==> config.mk <==
export PLATFORM = asap7
export DESIGN_NAME = prover_compute_v_seq
export DESIGN_NICKNAME = d
export VERILOG_FILES = /design/src/rtl/prover_compute_v_seq.sv
export SDC_FILE = /design/constraint.sdc
export NUM_CORES = 1
export LEC_CHECK = 0
export BUFFER_PORTS_ARGS = -buffer_cell BUFx2_ASAP7_75t_R
export CAP_MARGIN = 20
export CORE_UTILIZATION = 59
export CORNER = TC
export CTS_BUF_LIST = BUFx16f_ASAP7_75t_R
export CTS_CLUSTER_DIAMETER = 8
export DETAILED_ROUTE_END_ITERATION = 10
export PLACE_DENSITY_LB_ADDON = 0.12
export RECOVER_POWER = 50
export SYNTH_ARGS = -nofsm -noshare
export SYNTH_HDL_FRONTEND = slang
export SYNTH_SLANG_ARGS = --single-unit
==> constraint.sdc <==
# times in ps, capacitances in fF
create_clock -name clk -period 445 [get_ports clk]
set_input_delay 0 -clock clk [delete_from_list [all_inputs] [get_ports clk]]
set_output_delay 0 -clock clk [all_outputs]
set_load 1 [all_outputs]
==> src/rtl/prover_compute_v_seq.sv <==
// prover_compute_v_seq: drives one prover_compute_v through a restart pass and one update pass per
// verifier challenge, deriving 1 - tau mod F_Q and flagging per-round evaluations and the final value.
module prover_compute_v_seq #(
   parameter int ngates = 8,
   parameter int nrounds = $clog2(ngates),
   parameter int F_NBITS = 61,
   parameter logic [F_NBITS-1:0] F_Q = {F_NBITS{1'b1}},
   localparam int rw = (nrounds > 0) ? $clog2(nrounds + 1) : 1
) (
   input  logic               clk,
   input  logic               rstb,
   input  logic               start,
   input  logic [F_NBITS-1:0] tau_in,
   input  logic               tau_valid,
   output logic               tau_ready,
   output logic               cv_en,
   output logic               cv_restart,
   output logic               cv_skip012,
   output logic [F_NBITS-1:0] cv_tau,
   output logic [F_NBITS-1:0] cv_m_tau_p1,
   input  logic               cv_ready_pulse,
   output logic               evals_valid,
   output logic [rw-1:0]      round,
   output logic               final_valid,
   output logic               busy
);

   if (nrounds != $clog2(ngates)) begin : g_bad_nrounds
      $error("nrounds is derived from ngates and must not be overridden");
   end
   if (ngates < 2) begin : g_bad_ngates
      $error("ngates must be at least 2");
   end

   typedef enum logic [1:0] {ST_IDLE, ST_KICK, ST_WAIT, ST_TAU} state_t;

   state_t state, state_n;
   logic restart_n, skip_n, en_n, evals_n, final_n, busy_n, last;
   logic [F_NBITS-1:0] tau_n, m_tau_n, m_tau;
   logic [F_NBITS:0] q_minus;
   logic [rw-1:0] round_n;

   // F_Q + 1 - tau wraps for tau = 0 and equals F_Q for tau = 1, so both are pinned explicitly
   assign q_minus = {1'b0, F_Q} + (F_NBITS + 1)'(1) - {1'b0, tau_in};
   assign m_tau = (tau_in == '0) ? F_NBITS'(1) : (tau_in == F_NBITS'(1)) ? '0 : q_minus[F_NBITS-1:0];
   assign last = round == rw'(nrounds - 1);

   always_comb begin
      state_n = state;
      restart_n = cv_restart;
      skip_n = cv_skip012;
      tau_n = cv_tau;
      m_tau_n = cv_m_tau_p1;
      round_n = round;
      busy_n = busy;
      en_n = 1'b0;
      evals_n = 1'b0;
      final_n = 1'b0;
      case (state)
         ST_IDLE: begin
            busy_n = start & ~busy;
            if (start && !busy) begin
               state_n = ST_KICK;
               restart_n = 1'b1;
               skip_n = 1'b0;
               round_n = '0;
            end
         end
         ST_KICK: begin
            en_n = 1'b1;
            state_n = ST_WAIT;
         end
         ST_WAIT: if (cv_ready_pulse) begin
            evals_n = ~cv_skip012;
            final_n = cv_skip012;
            state_n = cv_skip012 ? ST_IDLE : ST_TAU;
         end
         ST_TAU: if (tau_valid) begin
            tau_n = tau_in;
            m_tau_n = m_tau;
            restart_n = 1'b0;
            skip_n = last;
            round_n = last ? round : round + 1'b1;
            state_n = ST_KICK;
         end
         default: state_n = ST_IDLE;
      endcase
   end

   always_ff @(posedge clk or negedge rstb) begin
      if (!rstb) begin
         state <= ST_IDLE;
         tau_ready <= 1'b0;
         cv_en <= 1'b0;
         cv_restart <= 1'b0;
         cv_skip012 <= 1'b0;
         cv_tau <= '0;
         cv_m_tau_p1 <= '0;
         evals_valid <= 1'b0;
         round <= '0;
         final_valid <= 1'b0;
         busy <= 1'b0;
      end else begin
         state <= state_n;
         tau_ready <= state_n == ST_TAU;
         cv_en <= en_n;
         cv_restart <= restart_n;
         cv_skip012 <= skip_n;
         cv_tau <= tau_n;
         cv_m_tau_p1 <= m_tau_n;
         evals_valid <= evals_n;
         round <= round_n;
         final_valid <= final_n;
         busy <= busy_n;
      end
   end

endmodule

==> results of run 1 <==
## cells by family (layout without fill, tap and decap cells)
logic type,Yosys count,in the layout,synth area share
compound gates,158,158,0.1671
xor+xnor,15,15,0.02438
flops,133,133,0.5109
other cells,1,133,0.0004433
simple gates,221,221,0.2069
buf+inv,172,511,0.09028
## state kept, by name, summed over array words and instances, names as in the netlist
name / count
cv_restart: 1
cv_tau: 61
busy: 1
final_valid: 1
cv_skip012: 1
state: 2
cv_en: 1
tau_ready: 1
evals_valid: 1
round: 2
cv_m_tau_p1: 61
## power by group through the flow
stage / Combinational [W] / Sequential (W) / Clock (W)
after global routing: 0.000722 / 0.000623 / 0.000444
after global placement: 0.000646 / 0.000616 / 0
final: 0.000688 / 0.000617 / 0.000433
after CTS: 0.000683 / 0.000615 / 0.000432
after detailed placement: 0.000652 / 0.000620 / 0
after floorplan: 0.000418 / 0.000610 / 0
## routing by layer
metal / share of wire / vias to the layer above / wire [microns] / global-route usage
M4: 0.16 / 140 / 434 / 0.05247
M7: 0 / - / 0 / 0
M3: 0.51 / 978 / 1387 / 0.3113
M2: 0.29 / 4751 / 795 / 0.3236
M1: - / 3199 / - / -
M6: 0 / 0 / 0 / 0
M5: 0.041 / 0 / 112 / 0.04492
## worst paths after layout
check                                  end  slack (ps)  cells past startpoint
min in group asynchronous       cv_tau[35]          50                      3
hold / removal                  cv_tau[16]           1                      4
max in group asynchronous   cv_m_tau_p1[1]         195                      4
hold reg to reg            cv_m_tau_p1[54]          62                      1
setup reg to reg           cv_m_tau_p1[35]          84                      6
setup / recovery           cv_m_tau_p1[35]          84                      6
## placed cells by master (no fill, tap or decap), types with 7 or more instances in the layout
| cell type | netlist | routed |
|---|---|---|
| BUFx16f_ASAP7_75t_R | 0 | 17 |
| NAND2x1_ASAP7_75t_R | 36 | 36 |
| TIEHIx1_ASAP7_75t_R | 1 | 133 |
| DFFASRHQNx1_ASAP7_75t_R | 133 | 133 |
| OR2x2_ASAP7_75t_R | 20 | 20 |
| OR3x1_ASAP7_75t_R | 35 | 35 |
| AO32x1_ASAP7_75t_R | 40 | 40 |
| INVx1_ASAP7_75t_R | 135 | 136 |
| INVx2_ASAP7_75t_R | 0 | 7 |
| AO21x1_ASAP7_75t_R | 67 | 67 |
| AND3x1_ASAP7_75t_R | 60 | 60 |
| BUFx2_ASAP7_75t_R | 32 | 337 |
| OA21x2_ASAP7_75t_R | 19 | 19 |
| OR5x1_ASAP7_75t_R | 11 | 11 |
| OAI21x1_ASAP7_75t_R | 17 | 17 |
| OR4x1_ASAP7_75t_R | 43 | 43 |
| XOR2x2_ASAP7_75t_R | 15 | 15 |
| AND2x2_ASAP7_75t_R | 7 | 7 |
## critical path, stage by stage (launching register included)
cell and delay [ps]:
DFFASRHQNx1_ASAP7_75t_R 85, NOR2x1_ASAP7_75t_R 33, BUFx3_ASAP7_75t_R 40, AND2x2_ASAP7_75t_R 59, OA21x2_ASAP7_75t_R 54, AO32x1_ASAP7_75t_R 36
BUFx2_ASAP7_75t_R 20
## cell type report
cell class                 instances  area, sq um  share of cell area
tap                               94        2.741             0.02016
sequential                       133        50.42              0.3709
tie                              133        5.817             0.04279
timing repair buffer             345        25.38              0.1867
inverter                         135        5.905             0.04344
multi-input combinational        394        39.31              0.2891
clock inverter                    14       0.9185            0.006757
clock buffer                      17        5.453             0.04011
## stage by stage
step / worst slack (ps) / util / instance area (sq um) / power, W
after floorplan: 159.1 / - / 104.5 / 0.001028
after global placement: 112.4 / 0.7298 / 119.5 / 0.001262
after detailed placement: 108.8 / 0.7298 / 119.5 / 0.001272
after CTS: 96.59 / 0.8306 / 136.0 / 0.001730
after global routing: 79.67 / 0.8301 / 135.9 / 0.001789
final: 84.40 / 0.8301 / 135.9 / 0.001737
==> out/qor.txt, run 1 <==
result of the run - finished with violations
failing checks - max-slew violations
Max Root-Sink Buffers - 2
HPWL after detailed placement - 1801 microns
number of buffer cells added on primary ports - 196
Cell Area, Synth - 98.68 sq um
gate count of the mapped netlist - 700
number of antenna diodes - 0
Setup Total Neg Slack - 0 ps
chip height - 14.93 microns
post-synth cell types - 27
routability cong. - 0.5721
clock root buffer - BUFx16f_ASAP7_75t_R
switching power of the nets - 0.0005648 W
number of buffers inserted by hold repair at cts - 139
share of cells above drive strength 1 - 0.3809
library cell with the highest instance count after synthesis - INVx1_ASAP7_75t_R
Critical path origin - state[0]
worst hold-check path type - in -> reg
Yosys top cell by area - DFFASRHQNx1_ASAP7_75t_R
leakage power - 94.09 nW
synthesized flop and latch total - 133
type of element capturing the critical path - flip-flop
# rows - 47
remaining design rule violation count - 0
ports placed on the boundary - 197
first-pass GRT wire length - 4309 microns
total clock buffers created by CTS - 17
largest net degree at the start of global routing - 80
maximum fanout along the worst path - 18
number of iterations in the first detailed-routing pass - 4
share of the cycle needed by the critical path after routing - 0.8103
CP Data Required Time - 483 ps
top area cells in the synthesized netlist - DFFASRHQNx1_ASAP7_75t_R, INVx1_ASAP7_75t_R, AO21x1_ASAP7_75t_R, AND3x1_ASAP7_75t_R, AO32x1_ASAP7_75t_R
transition time at the pin with the least slew margin - 365.0 ps
via count of the first global-routing pass - 8366
Final setup violation count - 0
final worst clock skew - 7.000 ps
cell area power density - 12780 nW/um^2
die footprint - 223.0 sq um
hold_ws - 0.9651 ps
Resized Gates After CTS - 0
post-route non-filler standard cell count - 1265
area added between synthesis and finish - 37.77%
CTS H-tree lvls - 4
vias - 9068
most common library cells after synthesis - INVx1_ASAP7_75t_R, DFFASRHQNx1_ASAP7_75t_R, AO21x1_ASAP7_75t_R, AND3x1_ASAP7_75t_R, OR4x1_ASAP7_75t_R
floorplan die width - 14.93 microns
final-report max-slew violation count - 80
share of power burned in registers - 0.355
RSZ-0062 raised after global routing - false
portion of the post-synthesis area used by sequential elements - 0.5109
Setup Fix Bufs, Post-CTS - 0
Final #Nets - 1225
routed wire length - 2731 microns
Sinks on Clock Net - 133
final hold vios - 0
clock network power share - 0.249
Async SR Flop Fraction - 1.000
CP Class - reg -> reg
Final Critical Period - 360.6 ps
mean number of vias per cell - 7.168
power share of the combinational group - 0.396
max_slew headroom - -0.1405
highest ir drop seen on vdd - 0.004473 V
internal power component - 0.001172 W
final antenna-violating net count - 0
Starting DRT DRC Count - 332
CTS clk-pin slew, worst paths - 11 ps
worst-skew pair later-pin latency - 60 ps
area fraction of the dominant cell type after synthesis - 0.5109
number of instances in the placed design - 1094
launch point of the worst hold path - tau_in[16]
share of total power consumed by net switching - 0.3251
global route total overflow - 0
Setup crit start kind - flip-flop
Reg2Reg Launch Point - state[0]
yosys warns - 1
total global-route track usage - 0.1495
WL per Instance - 2.159 microns
Peak Freq - 2773 MHz
syn_area_per_cell - 0.1410 sq um
Crit path arrival time - 399 ps
Core Box Area - 163.8 sq um
FILL cells - 729
Initial Util - 0.6025
most used flip-flop cell after synthesis - DFFASRHQNx1_ASAP7_75t_R
TritonCTS clock tree - done
Max Cap Violations - 0
(Power assumes the default switching activity.)
==> run 2: changes to the inputs <==
CORE_UTILIZATION = 55   (was 59)
clock period = 340 ps   (was 445 ps; I/O delays follow)
==> run 2 against run 1 <==
Net effect:
- the run ends with max-capacitance violations, max-slew violations unresolved
- routed wire length shrank 2.0%
- combinational power grew 33%
- die area grew 6.3%
- setup slack lost 70 ps
- clock skew shrank 1.7 ps
- hold slack gained 0.67 ps
- clock power grew 34%
- first-iteration DRC count shrank 17%
- non-clock buffer count grew 1
- cell area grew 0.51%
- global-route usage shrank 1.3 points
- power grew 32%
- critical endpoint is now cv_m_tau_p1[51]
- largest power group unchanged
==> out/qor.txt, run 2 (synthesized netlist as in run 1, its figures left out) <==
first-pass GRT wire length - 4180 microns
final worst clock skew - 5.329 ps
Setup crit start kind - primary input
chip height - 15.39 microns
CTS clk-pin slew, worst paths - 11 ps
largest registers in the final layout - cv_m_tau_p1 (61), cv_tau (61)
internal power component - 0.001547 W
routability cong. - 0.5850
final-report max-slew violation count - 134
number of iterations in the first detailed-routing pass - 4
routed wire length - 2676 microns
clock network power share - 0.253
Resized Gates After CTS - 0
share of total power consumed by net switching - 0.3246
CP Data Required Time - 375 ps
Peak Freq - 3073 MHz
type of element capturing the critical path - flip-flop
total clock buffers created by CTS - 17
Final Critical Period - 325.4 ps
Core Box Area - 176.5 sq um
remaining design rule violation count - 0
power share of the combinational group - 0.398
number of buffer cells added on primary ports - 196
mean number of vias per cell - 7.087
Sinks on Clock Net - 133
Final #Nets - 1226
maximum fanout along the worst path - 8
failing checks - max-capacitance violations, max-slew violations
top library cells by usage in the layout, fill and taps aside - BUFx2_ASAP7_75t_R, INVx1_ASAP7_75t_R, DFFASRHQNx1_ASAP7_75t_R, TIEHIx1_ASAP7_75t_R, AO21x1_ASAP7_75t_R
ports placed on the boundary - 197
Max Root-Sink Buffers - 2
WL per Instance - 2.105 microns
M4 demand-to-capacity share in global routing - 0.04467
Final setup violation count - 0
TritonCTS clock tree - done
Starting DRT DRC Count - 274
fin util - 0.7744
cell area power density - 16760 nW/um^2
Max Cap Violations - 1
minimum setup slack after placement - 14.81 ps
via count of the first global-routing pass - 8164
die footprint - 237.0 sq um
Final Worst Setup Slack - 14.57 ps
HPWL after detailed placement - 1794 microns
routing usage on M3 - 0.2734
Initial Util - 0.5592
number of buffers inserted by hold repair at cts - 131
highest ir drop seen on vdd - 0.005630 V
vias - 9008
most common cell after layout, fill and taps aside - BUFx2_ASAP7_75t_R
final hold vios - 0
number of antenna diodes - 0
hold_ws - 1.632 ps
M2 usage in global routing - 0.3062
largest net degree at the start of global routing - 134
max_slew headroom - -0.9818
CTS H-tree lvls - 4
result of the run - finished with violations
total global-route track usage - 0.1362
CP Class - in -> reg
Setup Fix Bufs, Post-CTS - 0
Setup Total Neg Slack - 0 ps
Crit path arrival time - 361 ps
RSZ-0062 raised after global routing - false
area added between synthesis and finish - 38.48%
# rows - 49
fin area - 136.6 sq um
transition time at the pin with the least slew margin - 634.2 ps
standard cell area after detailed placement - 120.6 sq um
share of the cycle needed by the critical path after routing - 0.9571
share of cells above drive strength 1 - 0.3819
leakage power - 95.69 nW
final antenna-violating net count - 0
clock root buffer - BUFx16f_ASAP7_75t_R
floorplan die width - 15.39 microns
worst-skew pair later-pin latency - 58 ps
switching power of the nets - 0.0007434 W
share of power burned in registers - 0.349
Top Usage Layer GRT - M2
worst reg2reg setup slack - 52 ps
Sequential Area - 50.42 sq um
global route total overflow - 0
worst hold-check path type - in -> reg
area of combinational cells with multiple inputs - 39.31 sq um
FILL cells - 902
## run 2: power by group through the flow
stage / registers (W) / clock network [W] / logic, W
after global routing: 0.000808 / 0.000596 / 0.000958
after detailed placement: 0.000804 / 0 / 0.000867
after global placement: 0.000801 / 0 / 0.000862
after floorplan: 0.000798 / 0 / 0.000547
final: 0.000799 / 0.000580 / 0.000912
after CTS: 0.000798 / 0.000580 / 0.000910
## run 2: worst paths after layout
path / startpoint / endpoint / cells after the start
worst max register to register: state[0] / cv_m_tau_p1[35] / 5
worst min-delay path: tau_in[29] / cv_m_tau_p1[29] / 4
worst max-delay path: tau_in[32] / cv_m_tau_p1[51] / 11
min in group asynchronous: rstb / cv_m_tau_p1[36] / 4
max in group asynchronous: rstb / cv_m_tau_p1[56] / 4
worst min register to register: cv_m_tau_p1[54] / cv_m_tau_p1[54] / 1
## run 2: metrics by stage
stage          instances  total power [W]
6_report            1271         0.002290
5_1_grt             1271         0.002362
4_1_cts             1270         0.002288
3_5_place_dp        1107         0.001672
3_3_place_gp        1107         0.001663
2_1_floorplan        832         0.001345
## run 2: cell type report
cell class / instances / area share
flip-flops and latches: 133 / 0.3690
clock buffers: 17 / 0.03991
inverters: 135 / 0.04321
well taps: 98 / 0.02091
tie cells: 133 / 0.04257
repair buffers: 346 / 0.1886
clock inverters: 15 / 0.008109
multi-input cells: 394 / 0.2877
## run 2: per-layer routing
layer / vias up / wire length, microns / share of wire
M2: 4774 / 843 / 0.32
M6: 0 / 0 / 0
M7: - / 0 / 0
M1: 3202 / - / -
M3: 887 / 1310 / 0.49
M4: 145 / 398 / 0.15
M5: 0 / 124 / 0.046
## run 2: worst max-delay path, cell delays in order
cell	delay, ps
BUFx2_ASAP7_75t_R	16
BUFx2_ASAP7_75t_R	19
BUFx2_ASAP7_75t_R	26
OR5x1_ASAP7_75t_R	48
OR4x1_ASAP7_75t_R	51
OR4x1_ASAP7_75t_R	65
OR4x1_ASAP7_75t_R	57
OAI21x1_ASAP7_75t_R	16
BUFx2_ASAP7_75t_R	19
AO32x1_ASAP7_75t_R	23
BUFx2_ASAP7_75t_R	19
==> run 3: changes to the inputs <==
CORE_MARGIN = 1.5   (was unset)
==> run 3 against run 2 <==
Net effect:
- the run ends with negative hold slack unresolved
- combinational power grew 0.7%
- die area grew 13%
- utilization grew 0.39 points
- count of clock-buffer cells in the layout is the same
- global-route usage shrank 1.1 points
- cell area grew 0.50%
- sequential cell count is the same
- first-iteration DRC count shrank 12%
- via count grew 0.53%
- final cell count grew 0.55%
- clock skew grew 3.6 ps
- routed wire length grew 5.5%
- critical endpoint unchanged
- largest cell class unchanged
- highest routed layer unchanged
==> out/qor.txt, run 3 (synthesized netlist as in run 1, its figures left out) <==
Max Root-Sink Buffers - 2
area added between synthesis and finish - 39.17%
largest registers in the final layout - cv_m_tau_p1 (61), cv_tau (61)
number of antenna diodes - 0
result of the run - finished with violations
total global-route track usage - 0.1249
total clock buffers created by CTS - 17
first-pass GRT wire length - 4268 microns
max_slew headroom - 0.1404
routed wire length - 2824 microns
cell area power density - 16690 nW/um^2
leakage power - 96.46 nW
Core Box Area - 176.5 sq um
Final Worst Setup Slack - 10.85 ps
remaining design rule violation count - 0
depth of the worst hold-timing path - 4
Final Critical Period - 329.1 ps
clock root buffer - BUFx16f_ASAP7_75t_R
chip height - 16.39 microns
global route total overflow - 0
share of cells above drive strength 1 - 0.3864
Final #Nets - 1235
critical path's slowest cell - OR4x1_ASAP7_75t_R
Initial Util - 0.5592
HPWL after detailed placement - 1958 microns
ports placed on the boundary - 197
floorplan die width - 16.39 microns
number of buffer cells added on primary ports - 196
Sinks on Clock Net - 133
Peak Freq - 3038 MHz
cells along the critical path - BUFx2 -> BUFx2 -> BUFx2 -> OR4x1 -> OR4x1 -> OR2x2 -> OR4x1 -> OAI21x1 -> BUFx2 -> AO32x1 -> BUFx2
CP Data Required Time - 375 ps
mean number of vias per cell - 7.086
CTS H-tree lvls - 4
failing checks - negative hold slack
CP Class - in -> reg
type of element capturing the critical path - flip-flop
worst reg2reg setup slack - 48 ps
number of iterations in the first detailed-routing pass - 4
Starting DRT DRC Count - 241
buffer and inverter count on the worst path - 5
worst reg-to-reg path cell count - 5
final worst clock skew - 8.912 ps
most prevalent standard cell on the critical path - BUFx2_ASAP7_75t_R
WL per Instance - 2.210 microns
Critical path origin - tau_in[2]
Setup Total Neg Slack - 0 ps
RSZ-0062 raised after global routing - false
Reg2Reg Launch Point - state[1]
via count of the first global-routing pass - 8063
largest net degree at the start of global routing - 59
final hold vios - 1
peak per-stage delay on the critical path - 62 ps
worst-skew pair later-pin latency - 62 ps
Final setup violation count - 0
Setup crit start kind - primary input
launch point of the worst hold path - tau_in[26]
vias - 9056
# rows - 49
minimum setup slack after placement - 16.54 ps
worst hold-check path type - in -> reg
Crit path arrival time - 364 ps
maximum fanout along the worst path - 10
routability cong. - 0.5831
share of the cycle needed by the critical path after routing - 0.9681
transition time at the pin with the least slew margin - 275.1 ps
highest ir drop seen on vdd - 0.006300 V
most common cell after layout, fill and taps aside - BUFx2_ASAP7_75t_R
Top delay family on crit path - simple AND/OR/NAND/NOR gates
final antenna-violating net count - 0
final-report max-slew violation count - 0
fin util - 0.7782
TritonCTS clock tree - done
hold_ws - -0.06006 ps
number of cells on the critical path - 11
die footprint - 268.8 sq um
CTS clk-pin slew, worst paths - 12 ps
top library cells by usage in the layout, fill and taps aside - BUFx2_ASAP7_75t_R, INVx1_ASAP7_75t_R, DFFASRHQNx1_ASAP7_75t_R, TIEHIx1_ASAP7_75t_R, AO21x1_ASAP7_75t_R
Max Cap Violations - 0
==> run 3: changes by cell type in the layout (fill, tap and decap cells not counted) <==
cell,before,now
BUFx6f_ASAP7_75t_R,5,4
BUFx2_ASAP7_75t_R,329,336
BUFx10_ASAP7_75t_R,0,1
INVx3_ASAP7_75t_R,5,4
BUFx3_ASAP7_75t_R,11,13
INVx1_ASAP7_75t_R,136,135
INVx2_ASAP7_75t_R,4,2
INVx4_ASAP7_75t_R,3,5
==> run 3: where the power goes <==
part | switching (W) | total (W) | internal, W
Sequential | 0.0000655 | 0.000797 | 0.000732
Combinational | 0.000458 | 0.000918 | 0.000459
Clock | 0.000221 | 0.000578 | 0.000356
==> run 3: cell type report <==
type	instances	area, sq um
tie cells	133	5.817
flip-flops and latches	133	50.42
multi-input cells	394	39.31
repair buffers	355	26.52
clock buffers	17	5.453
well taps	98	2.858
inverters	135	5.905
clock inverters	13	1.050
fillers	934	39.13
==> run 3: worst reg2reg max path: cells and delay by family (launching register included) <==
family / cells / stage delay (ps)
AO/OA/AOI/OAI: 2 / 96
flip-flops: 1 / 62
buffers and inverters: 1 / 19
AND/OR/NAND/NOR: 2 / 90
==> run 3: path summary, 6_finish.rpt <==
path / end
setup / recovery: cv_m_tau_p1[51]
hold / removal: cv_tau[26]
setup reg to reg: cv_m_tau_p1[51]
hold reg to reg: cv_m_tau_p1[54]
max in group asynchronous: cv_tau[24]
min in group asynchronous: cv_tau[45]
==> run 3: metrics by stage <==
step | hold slack [ps] | power, W | instance area, sq um | std cells
floorplan | -21.16 | 0.001345 | 104.5 | 832
CTS | 0.09909 | 0.002295 | 137.2 | 1273
finish | -0.06006 | 0.002293 | 137.3 | 1278
global placement | 24.10 | 0.001673 | 121.0 | 1111
detailed placement | 24.77 | 0.001682 | 121.0 | 1111
global route | 0.02123 | 0.002363 | 137.3 | 1278
==> run 3: per-layer routing <==
layer / wire, microns / part of all wire / up-vias / global-route usage
M1: - / - / 3218 / -
M2: 875 / 0.31 / 4818 / 0.2714
M3: 1404 / 0.50 / 893 / 0.2594
M4: 439 / 0.16 / 127 / 0.05178
M5: 105 / 0.037 / 0 / 0.02787
M6: 0 / 0 / 0 / 0
M7: 0 / 0 / - / 0
==> run 3: repair_timing <==
action | 4_1_cts | 5_1_grt
endpoints found under the hold margin | 179 | 6
endpoints found under the setup margin | 0 | 0
setup buffers | 0 | 0
hold buffers | 132 | 5
